**config.mk**
```make
export PLATFORM = ihp-sg13g2
export DESIGN_NAME = serial_frame_rx
export DESIGN_NICKNAME = d
export VERILOG_FILES = /design/src/rtl/serial_frame_rx.sv
export SDC_FILE = /design/constraint.sdc
export NUM_CORES = 1
export LEC_CHECK = 0
export ABC_AREA = 1
export BUFFER_PORTS_ARGS = -buffer_cell sg13g2_buf_2
export CORE_MARGIN = 20
export CORE_UTILIZATION = 50
export CTS_CLUSTER_DIAMETER = 150
export CTS_CLUSTER_SIZE = 5
export DETAILED_ROUTE_END_ITERATION = 10
export PLACE_DENSITY = 0.74
export REMOVE_ABC_BUFFERS = 1
export SETUP_SLACK_MARGIN = 0.02
export SYNTH_ARGS = -nofsm -noshare
export SYNTH_HDL_FRONTEND = slang
export SYNTH_SLANG_ARGS = --single-unit
```
**constraint.sdc**
```tcl
create_clock -name clk -period 1.85 [get_ports clk]
set_clock_uncertainty 0.1 [all_clocks]
set_input_delay 0.0925 -clock clk [delete_from_list [all_inputs] [get_ports clk]]
set_output_delay 0.0925 -clock clk [all_outputs]
set_load 0.02 [all_outputs]
```
**src/rtl/serial_frame_rx.sv**
```systemverilog
`default_nettype none
// ============================================================================
// Module      : serial_frame_rx
// Description : Strobed serial frame receiver: start bit, WIDTH data bits
//               (LSB first), optional parity bit and stop bit.
// Revision    : 1.0 - initial release
// ============================================================================
module serial_frame_rx #(
    parameter int WIDTH  = 8,
    parameter int PARITY = 0
) (
    input  logic             clk,
    input  logic             reset,
    input  logic             en,
    input  logic             d,
    output logic [WIDTH-1:0] q,
    output logic             valid,
    output logic             frame_err,
    output logic             parity_err,
    output logic             busy
);

    localparam int            CW   = $clog2(WIDTH + 1);
    localparam logic [CW-1:0] LAST = CW'(WIDTH - 1);

    typedef enum logic [1:0] {
        ST_IDLE = 2'd0,
        ST_DATA = 2'd1,
        ST_PAR  = 2'd2,
        ST_STOP = 2'd3
    } state_t;

    state_t           state_q, state_d;
    logic [CW-1:0]    cnt_q, cnt_d;
    logic [WIDTH-1:0] shift_q, shift_d;
    logic [WIDTH-1:0] word_q, word_d;
    logic             par_q, par_d;
    logic             valid_q, valid_d;
    logic             ferr_q, ferr_d;
    logic             perr_q, perr_d;
    logic             parity_ok;

    // Even parity wants the XOR of data and parity bit to be 0, odd wants 1.
    always_comb begin
        parity_ok = 1'b1;
        if (PARITY == 1) begin
            parity_ok = ~(^shift_q ^ par_q);
        end else if (PARITY == 2) begin
            parity_ok = ^shift_q ^ par_q;
        end
    end

    always_comb begin
        state_d = state_q;
        cnt_d   = cnt_q;
        shift_d = shift_q;
        word_d  = word_q;
        par_d   = par_q;
        valid_d = 1'b0;
        ferr_d  = 1'b0;
        perr_d  = 1'b0;

        if (en) begin
            case (state_q)
                ST_IDLE: begin
                    if (!d) begin
                        state_d = ST_DATA;
                        cnt_d   = '0;
                        shift_d = '0;
                    end
                end
                ST_DATA: begin
                    for (int i = 0; i < WIDTH; i++) begin
                        if (cnt_q == CW'(i)) begin
                            shift_d[i] = d;
                        end
                    end
                    cnt_d = cnt_q + CW'(1);
                    if (cnt_q == LAST) begin
                        state_d = (PARITY != 0) ? ST_PAR : ST_STOP;
                    end
                end
                ST_PAR: begin
                    par_d   = d;
                    state_d = ST_STOP;
                end
                ST_STOP: begin
                    state_d = ST_IDLE;
                    if (!d) begin
                        ferr_d = 1'b1;
                    end else if (!parity_ok) begin
                        perr_d = 1'b1;
                    end else begin
                        word_d  = shift_q;
                        valid_d = 1'b1;
                    end
                end
                default: state_d = ST_IDLE;
            endcase
        end
    end

    always_ff @(posedge clk or posedge reset) begin
        if (reset) begin
            state_q <= ST_IDLE;
            cnt_q   <= '0;
            shift_q <= '0;
            word_q  <= '0;
            par_q   <= 1'b0;
            valid_q <= 1'b0;
            ferr_q  <= 1'b0;
            perr_q  <= 1'b0;
        end else begin
            state_q <= state_d;
            cnt_q   <= cnt_d;
            shift_q <= shift_d;
            word_q  <= word_d;
            par_q   <= par_d;
            valid_q <= valid_d;
            ferr_q  <= ferr_d;
            perr_q  <= perr_d;
        end
    end

    // busy decodes the state flop directly so an async reset clears it at once.
    assign busy       = (state_q != ST_IDLE);
    assign q          = word_q;
    assign valid      = valid_q;
    assign frame_err  = ferr_q;
    assign parity_err = perr_q;

endmodule
`default_nettype wire

```
==> results of run 1 <==
-- power groups by stage --
stage | clock network, mW | registers, mW | logic [mW]
finish | 0.156 | 1.10 | 0.549
global route | 0.179 | 1.12 | 0.624
CTS | 0.161 | 1.10 | 0.554
detailed placement | 0 | 1.12 | 0.540
global placement | 0 | 1.11 | 0.537
floorplan | 0 | 1.14 | 0.349
-- sequential cells by signal (all words and copies together) (netlist names) --
| register | flops |
|---|---|
| cnt_q | 4 |
| frame_err | 1 |
| q | 8 |
| shift_q | 8 |
| state_q | 2 |
| valid | 1 |
-- layout make-up --
type	count	area share
clock buffers	5	0.0196
inverters	12	0.0313
multi-input cells	86	0.350
flip-flops and latches	24	0.508
tie cells	1	0.00313
repair buffers	22	0.0878
-- how the worst max path moves through the flow --
stage	slack, ns	endpoint	cells after the start
after floorplan	0.70	shift_q[0]	5
after global placement	0.66	shift_q[2]	7
after detailed placement	0.62	shift_q[2]	8
after CTS	0.59	shift_q[2]	8
after global routing	0.45	shift_q[2]	8
final	0.59	shift_q[2]	8
-- kinds of logic (layout without fill, tap and decap cells) --
group                  Yosys count  in the layout  share of synthesized area
buffers and inverters           16             39                     0.0623
other                            1              1                    0.00341
AO/OA/AOI/OAI                   15             15                     0.0640
XOR/XNOR                         2              2                     0.0137
flip-flops                      24             24                      0.553
multiplexers                     8              8                     0.0683
AND/OR/NAND/NOR                 61             61                      0.235
-- layer usage --
metal   vias to the layer above  share of wire  track usage
Metal1                      473              -            -
Metal2                      384           0.53        0.109
Metal3                       13           0.45       0.0671
Metal4                        0          0.016            0
Metal5                        -              0            0
-- worst reg2reg max path: stages, from the launching register on --
cell,delay (ns)
dfrbpq_1,0.28
nor2_2,0.08
nand2_2,0.04
nand3_1,0.13
buf_1,0.17
buf_1,0.16
nor2_1,0.09
nor2_1,0.05
nor2_1,0.05
-- repair_timing --
action                                  4_1_cts  5_1_grt
endpoints found under the setup margin        0        0
hold buffers                                  1        1
hold endpoints to repair                      1        1
-- placed cells by master (no fill, tap or decap), drive strengths merged --
master / synthesis / layout
dfrbpq: 24 / 24
dlygate4sd3: 0 / 2
buf: 4 / 25
o21ai: 4 / 4
nand3: 3 / 3
nor3: 9 / 9
nor2: 29 / 29
nand2: 17 / 17
nor2b: 2 / 2
a21oi: 11 / 11
xnor2: 2 / 2
inv: 12 / 12
mux2: 8 / 8
tielo: 1 / 1
nand4: 1 / 1
-- per-stage QoR --
| stage | hold slack (ns) | setup WS (ns) | util |
|---|---|---|---|
| after global placement | 0.158 | 0.661 | 0.571 |
| after CTS | 0.00582 | 0.588 | 0.587 |
| after detailed placement | 0.155 | 0.623 | 0.571 |
| after global routing | 0.00299 | 0.453 | 0.591 |
| final | 0.0124 | 0.593 | 0.591 |
| after floorplan | 0.0506 | 0.697 | - |
==> flow_summary.json, run 1 <==
{
  "critPathLaunchType": "flip-flop",
  "placed_cells": 143,
  "critPathArrivalTime_ns": 1.24,
  "hold_viol_final": 0,
  "synth_area_um2": 2130,
  "drt-vias-per-instance": 5.80,
  "coreArea_um2": 3920,
  "synth_top_area_share": 0.553,
  "syn_to_final_growth_pct": 8.87,
  "multi_input_area_um2": 811,
  "cts_sinks": 24,
  "clk_latency_ns": 0.20,
  "detailroute.via_count": 870,
  "crit_family": "simple AND/OR/NAND/NOR gates",
  "slew_viol_final": 0,
  "cts_buffer_depth": 2,
  "cts_tree": "built",
  "leakagePower_nw": 115,
  "p_int_mw": 1.28,
  "drv_fanout": 0,
  "syn_inst": 127,
  "switchingPower_mw": 0.524,
  "synth-seq-cells": 24,
  "max_freq_mhz": 796,
  "min_path_type": "in2async",
  "n_tap_cell": 0,
  "finalSetupTns_ns": 0,
  "switching_share": 0.290,
  "regArea_um2": 1180,
  "final_area_um2": 2320,
  "die_area_um2": 11100,
  "drc": 0,
  "routed_wirelength_um": 3010,
  "track_usage": 0.0425,
  "synth_common_cells": "nor2_1 (26), dfrbpq_1 (24), nand2_1 (15), a21oi_1 (11), inv_1 (10)",
  "dr.pass1.iters": 4,
  "drt_iter0_markers": 71,
  "dpl.hpwl_um": 2270,
  "ir_worst_vdd_mv": 3.47,
  "die_w_um": 105,
  "combPwrFrac": 0.304,
  "synth-main-ff-cell": "dfrbpq_1",
  "grt_max_degree": 9,
  "ios": 16,
  "worstPathRequired_ns": 1.83,
  "fill_cells": 196,
  "reg2reg_depth": 8,
  "wl_metal3_um": 1360,
  "instances_no_fill": 150,
  "yosysTopAreaCell": "dfrbpq_1",
  "fin_crit_sh": 0.679,
  "slew_headroom": 0.909,
  "clk_pin_slew_ns": 0.07,
  "r2r-start": "state_q[0]",
  "cts_setup_buffers": 0,
  "wl_metal2_um": 1600,
  "slowest_stage": "dfrbpq_1",
  "crit_top_cell": "nor2_1",
  "antenna_left": 0,
  "finalPower_mw": 1.80,
  "synth.avg_cell_area_um2": 16.7,
  "worst-path-buf-inv": 2,
  "status": "complete, no violations",
  "grt-ovfl-total": 0,
  "rows": 16,
  "antenna_cells": 0,
  "grt_pass1_wl_um": 5050,
  "layout-drive-gt1-share": 0.187,
  "crit_type": "reg2reg",
  "wl_metal4_um": 49,
  "fin_nets": 156,
  "rsz0062_at_grt": "false",
  "initial_core_util": 0.543,
  "reg2reg_to": "shift_q[2]",
  "die_h_um": 105,
  "drt-wirelength-per-cell_um": 20.1,
  "htreeDepth": 2,
  "post-route-min-period_ns": 1.26,
  "synth_area_leaders": "dfrbpq_1 (55%), nor2_1 (8.9%), mux2_1 (6.8%)",
  "cts_buffers": 5,
  "drv_cap": 0,
  "endpoint_kind": "flip-flop",
  "synth_warnings": 1,
  "setup_viol": 0,
  "synth-seq-area-share": 0.553,
  "powerDensity_nw_per_um2": 779,
  "crit_chain": "nor2_2 -> nand2_2 -> nand3_1 -> buf_1 -> buf_1 -> nor2_1 -> nor2_1 -> nor2_1",
  "gp_congestion": 0.468,
  "cpPeakStageDelay_ns": 0.28,
  "cts_resized": 0,
  "clockPowerShare": 0.087,
  "power_frac_seq": 0.609,
  "worst_pin_slew_ns": 0.227,
  "synth.most_common_cell": "nor2_1",
  "dpl_cell_area_um2": 2240,
  "grt_antenna_before_repair": 0,
  "yosys.cell_types.count": 22,
  "grt_pass1_vias": 851,
  "clk_root_buffer_cell": "buf_2",
  "cp_max_fo": 8,
  "cp-startpoint": "state_q[0]",
  "io_buffers": 14,
  "rrSetupSlack_ns": 0.59
}
(Power assumes the default switching activity.)
==> run 2, diff against run 1 <==
--- a/config.mk
+++ b/config.mk
@@ -5,14 +5,14 @@
 export SDC_FILE = /design/constraint.sdc
 export NUM_CORES = 1
 export LEC_CHECK = 0
-export ABC_AREA = 1
+export ABC_AREA = 0
 export BUFFER_PORTS_ARGS = -buffer_cell sg13g2_buf_2
 export CORE_MARGIN = 20
 export CORE_UTILIZATION = 50
 export CTS_CLUSTER_DIAMETER = 150
 export CTS_CLUSTER_SIZE = 5
 export DETAILED_ROUTE_END_ITERATION = 10
-export PLACE_DENSITY = 0.74
+export PLACE_DENSITY = 0.77
 export REMOVE_ABC_BUFFERS = 1
 export SETUP_SLACK_MARGIN = 0.02
 export SYNTH_ARGS = -nofsm -noshare
==> constraint.sdc (replaced) <==
create_clock -name clk -period 1.1 [get_ports clk]
set_clock_uncertainty 0.1 [all_clocks]
set_input_delay 0.055 -clock clk [delete_from_list [all_inputs] [get_ports clk]]
set_output_delay 0.055 -clock clk [all_outputs]
set_load 0.02 [all_outputs]
==> flow_summary.json, run 2 <==
{
  "status": "complete, no violations",
  "dpl_cell_area_um2": 2320,
  "drt_iter0_markers": 108,
  "cp_max_fo": 7,
  "slew_viol_final": 0,
  "synth_top_area_share": 0.538,
  "clk_latency_ns": 0.20,
  "worst_pin_slew_ns": 0.228,
  "track_usage": 0.0494,
  "drt-vias-per-instance": 6.43,
  "rows": 16,
  "reg2reg_depth": 3,
  "io_buffers": 14,
  "grt-ovfl-total": 0,
  "synth.most_common_cell": "dfrbpq_1",
  "drt-wirelength-per-cell_um": 24.1,
  "worst_slack_ns": 0.0840,
  "drv_fanout": 0,
  "cts_setup_buffers": 0,
  "grt_pass1_vias": 967,
  "cts_sinks": 24,
  "reg2reg_to": "shift_q[5]",
  "clk_pin_slew_ns": 0.07,
  "initial_core_util": 0.550,
  "grt.metal2_usage": 0.137,
  "rsz0062_at_grt": "false",
  "htreeDepth": 2,
  "finalSetupTns_ns": 0,
  "syn_inst": 122,
  "layout-drive-gt1-share": 0.149,
  "hold_viol_final": 0,
  "final_area_um2": 2410,
  "gp_congestion": 0.453,
  "clk_root_buffer_cell": "buf_2",
  "crit_type": "reg2reg",
  "synth_area_um2": 2190,
  "placed_cells": 141,
  "synth_area_leaders": "dfrbpq_1 (54%), mux2_1 (6.6%), o21ai_1 (6.2%)",
  "die_area_um2": 11300,
  "place_ws_ns": 0.0572,
  "post-route-min-period_ns": 1.02,
  "n_tap_cell": 0,
  "setup_viol": 0,
  "routed_wirelength_um": 3570,
  "antenna_left": 0,
  "final_cell_mix": "dfrbpq_1 (24), buf_2 (19), o21ai_1 (15), buf_1 (14), nand3_1 (11)",
  "grt_antenna_before_repair": 0,
  "grt_use_metal4": 0,
  "fin_nets": 154,
  "fin_crit_sh": 0.924,
  "worstPathRequired_ns": 1.07,
  "synth_common_cells": "dfrbpq_1 (24), o21ai_1 (15), nand3_1 (11), nand2_1 (9), mux2_1 (8)",
  "grt_max_degree": 9,
  "instances_no_fill": 148,
  "coreArea_um2": 3980,
  "die_h_um": 106,
  "layout_commonest_cell": "dfrbpq_1",
  "min_path_type": "in2async",
  "use_metal3": 0.0698,
  "busiest_layer": "Metal2",
  "ir_worst_vdd_mv": 4.42,
  "ios": 16,
  "synth-main-ff-cell": "dfrbpq_1",
  "drc": 0,
  "dr.pass1.iters": 4,
  "critPathArrivalTime_ns": 0.99,
  "die_w_um": 106,
  "r2r-start": "cnt_q[2]",
  "yosys.cell_types.count": 26,
  "powerDensity_nw_per_um2": 1180,
  "dpl.hpwl_um": 2700,
  "antenna_cells": 0,
  "detailroute.via_count": 951,
  "syn_to_final_growth_pct": 10.4,
  "cts_buffers": 5,
  "grt_pass1_wl_um": 5940,
  "synth_warnings": 1,
  "slew_headroom": 0.909,
  "drv_cap": 0,
  "cts_tree": "built",
  "max_freq_mhz": 984,
  "synth-seq-cells": 24,
  "yosysTopAreaCell": "dfrbpq_1",
  "critPathLaunchType": "flip-flop",
  "cts_buffer_depth": 2,
  "synth-seq-area-share": 0.538,
  "endpoint_kind": "flip-flop",
  "rrSetupSlack_ns": 0.08,
  "synth.avg_cell_area_um2": 17.9,
  "leakagePower_nw": 113
}
==> run 2: changes by cell type after synthesis, sizes merged, moves of 8 or more <==
cell   previous run  this run
nor3              9         0
o21ai             4        15
nand3             3        11
nand2            17         9
nor2             29         2
==> run 2: per-layer routing <==
metal | share of wire | wire [um]
Metal3 | 0.40 | 1440
Metal4 | 0.049 | 175
Metal5 | 0 | 0
Metal2 | 0.55 | 1960
==> run 2: area by class of cell <==
| type | instances | area [um2] |
|---|---|---|
| fillers | 198 | 1560 |
| multi-input cells | 83 | 896 |
| flip-flops and latches | 24 | 1180 |
| repair buffers | 30 | 261 |
| clock buffers | 5 | 45.4 |
| tie cells | 1 | 7.26 |
| inverters | 5 | 27.2 |
==> run 2: how the worst max path moves through the flow <==
stage | startpoint | endpoint
detailed placement | state_q[0] | cnt_q[3]
CTS | state_q[0] | cnt_q[3]
finish | cnt_q[2] | shift_q[5]
global route | cnt_q[2] | shift_q[5]
floorplan | state_q[0] | q[0]
global placement | state_q[0] | cnt_q[3]
==> run 2: kinds of logic after synthesis <==
kind of cell | share of synthesized area
simple gates | 0.230
other cells | 0.00332
flops | 0.538
compound gates | 0.107
buf+inv | 0.0556
mux | 0.0664
==> run 2: critical path, stage by stage, from the launching register on <==
cell and delay [ns]:
dfrbpq_1 0.26, nor2b_1 0.26, nand4_1 0.19, nand3b_1 0.08
==> run 2: per-stage QoR <==
stage          power [mW]  hold WS, ns  utilization
2_1_floorplan        2.30       0.0580            -
3_3_place_gp         2.56        0.167        0.583
3_5_place_dp         2.60        0.173        0.583
4_1_cts              2.86       0.0265        0.603
5_1_grt              3.03       0.0119        0.607
6_report             2.85       0.0305        0.607
==> run 2: power by group <==
part           internal [mW]  switching [mW]  total [mW]
combinational          0.388           0.449       0.837
clock                 0.0911           0.172       0.263
sequential              1.57           0.178        1.75
==> run 2: what timing repair did <==
| action | CTS | global route |
|---|---|---|
| endpoints found under the hold margin | 3 | 0 |
| hold buffers | 2 | 0 |
| resized for setup | 0 | 2 |
| setup endpoints to repair | 0 | 2 |
==> run 3, diff against run 2 <==
==> constraint.sdc (replaced) <==
create_clock -name clk -period 0.85 [get_ports clk]
set_clock_uncertainty 0.1 [all_clocks]
set_input_delay 0.0425 -clock clk [delete_from_list [all_inputs] [get_ports clk]]
set_output_delay 0.0425 -clock clk [all_outputs]
set_load 0.02 [all_outputs]
==> flow_summary.json, run 3 (same netlist as run 2, synthesis figures left out) <==
{
  "worst_pin_slew_ns": 0.212,
  "track_usage": 0.0527,
  "leakagePower_nw": 96.5,
  "clk_root_buffer_cell": "buf_2",
  "cts_sinks": 24,
  "post-route-min-period_ns": 0.930,
  "drt-vias-per-instance": 6.39,
  "drt_iter0_markers": 81,
  "place_ws_ns": -0.0769,
  "p_int_mw": 2.96,
  "hold_viol_final": 0,
  "min_path_type": "in2reg",
  "rrSetupSlack_ns": -0.08,
  "wl_metal4_um": 93,
  "cts_buffer_depth": 2,
  "detailroute.via_count": 1106,
  "drv_cap": 0,
  "crit_chain": "nor2b_2 -> nand4_1 -> nand3b_1",
  "grt_max_degree": 9,
  "hold-worst-slack_ns": 0.0113,
  "ios": 16,
  "grt_pass1_wl_um": 6500,
  "clk_latency_ns": 0.21,
  "antenna_left": 0,
  "n_tap_cell": 0,
  "cp_max_fo": 7,
  "slew_headroom": 0.915,
  "cts_buffers": 5,
  "layout-drive-gt1-share": 0.324,
  "reg2reg_depth": 3,
  "slew_viol_final": 0,
  "final_cell_mix": "buf_2 (29), buf_1 (20), dfrbpq_1 (19), o21ai_1 (15), nand3_1 (11)",
  "status": "finished, violations left",
  "clockPowerShare": 0.083,
  "grt_antenna_before_repair": 0,
  "gp_congestion": 0.453,
  "die_h_um": 106,
  "powerDensity_nw_per_um2": 1490,
  "worstPathRequired_ns": 0.83,
  "io_buffers": 14,
  "grt_pass1_vias": 1077,
  "syn_to_final_growth_pct": 27.1,
  "slowest_stage": "dfrbpq_2",
  "coreArea_um2": 3980,
  "drt-wirelength-per-cell_um": 24.0,
  "dpl.hpwl_um": 2840,
  "violations": "negative setup slack",
  "rows": 16,
  "die_area_um2": 11300,
  "fin_nets": 179,
  "wl_metal2_um": 2360,
  "switching_share": 0.283,
  "initial_core_util": 0.550,
  "grt-ovfl-total": 0,
  "reg2reg_to": "shift_q[3]",
  "placed_cells": 158,
  "htreeDepth": 2,
  "drc": 0,
  "instances_no_fill": 173,
  "crit_type": "reg2reg",
  "wl_metal3_um": 1700,
  "fin_crit_sh": 1.09,
  "critPathCapture": "shift_q[3]",
  "die_w_um": 106,
  "worst_slack_ns": -0.0798,
  "setup_viol": 22,
  "cp-startpoint": "state_q[0]",
  "antenna_cells": 0,
  "ir_worst_vdd_mv": 8.58,
  "clk_pin_slew_ns": 0.08,
  "cts_tree": "built",
  "power_frac_seq": 0.549,
  "layout_commonest_cell": "buf_2",
  "dr.pass1.iters": 4,
  "max_freq_mhz": 1080,
  "r2r-start": "state_q[0]",
  "switchingPower_mw": 1.17,
  "critPathArrivalTime_ns": 0.91,
  "rsz0062_at_grt": "true",
  "drv_fanout": 0,
  "combPwrFrac": 0.368,
  "endpoint_kind": "flip-flop",
  "critPathLaunchType": "flip-flop",
  "cpPeakStageDelay_ns": 0.26,
  "routed_wirelength_um": 4160
}
[run 3: power by group through the flow]
stage / combinational, mW / sequential (mW) / clock (mW)
5_1_grt: 1.64 / 2.30 / 0.402
4_1_cts: 1.39 / 2.25 / 0.353
6_report: 1.52 / 2.27 / 0.341
3_5_place_dp: 1.22 / 2.26 / 0
2_1_floorplan: 0.626 / 2.35 / 0
3_3_place_gp: 1.19 / 2.25 / 0
[run 3: critical path, delay by kind of cell, from the launching register on]
family	cells	cell delay [ns]
and+or+nand+nor	3	0.43
DFF	1	0.26
[run 3: area by class of cell]
| type | count | area, um2 |
|---|---|---|
| Fill cell | 176 | 1200 |
| Sequential cell | 24 | 1180 |
| Multi-Input combinational cell | 83 | 933 |
| Timing Repair Buffer | 55 | 581 |
| Clock buffer | 5 | 45.4 |
| Inverter | 5 | 29.0 |
| Tie cell | 1 | 7.26 |
[run 3: how the worst min path moves through the flow]
stage,start,end,slack (ns),depth (start not counted)
after floorplan,en,frame_err,0.05,1
after global placement,en,frame_err,0.14,2
after detailed placement,en,frame_err,0.15,2
after CTS,d,valid,0.0004,4
after global routing,reset,q[7],0.006,2
final,d,valid,0.01,4
[run 3: through the flow]
stage / power (mW) / util / area (um2) / setup TNS, ns
detailed placement: 3.48 / 0.623 / 2480 / -0.636
floorplan: 2.98 / - / 2090 / -3.32
global placement: 3.43 / 0.623 / 2480 / -0.412
CTS: 4.00 / 0.679 / 2700 / -0.507
global route: 4.34 / 0.699 / 2780 / -2.00
finish: 4.13 / 0.699 / 2780 / -0.966
[run 3: what timing repair did]
| action | CTS | global route |
|---|---|---|
| endpoints found under the setup margin | 24 | 24 |
| setup buffers | 6 | 2 |
| resized for setup | 20 | 12 |
| endpoints found under the hold margin | 1 | 0 |
| pin swaps | 3 | 7 |
| hold buffers | 2 | 0 |
[run 3: routing by layer]
metal	global-route usage	part of all wire	vias up
Metal1	-	-	554
Metal2	0.142	0.57	520
Metal3	0.0760	0.41	30
Metal4	0.00133	0.022	2
Metal5	0	0.00024	-
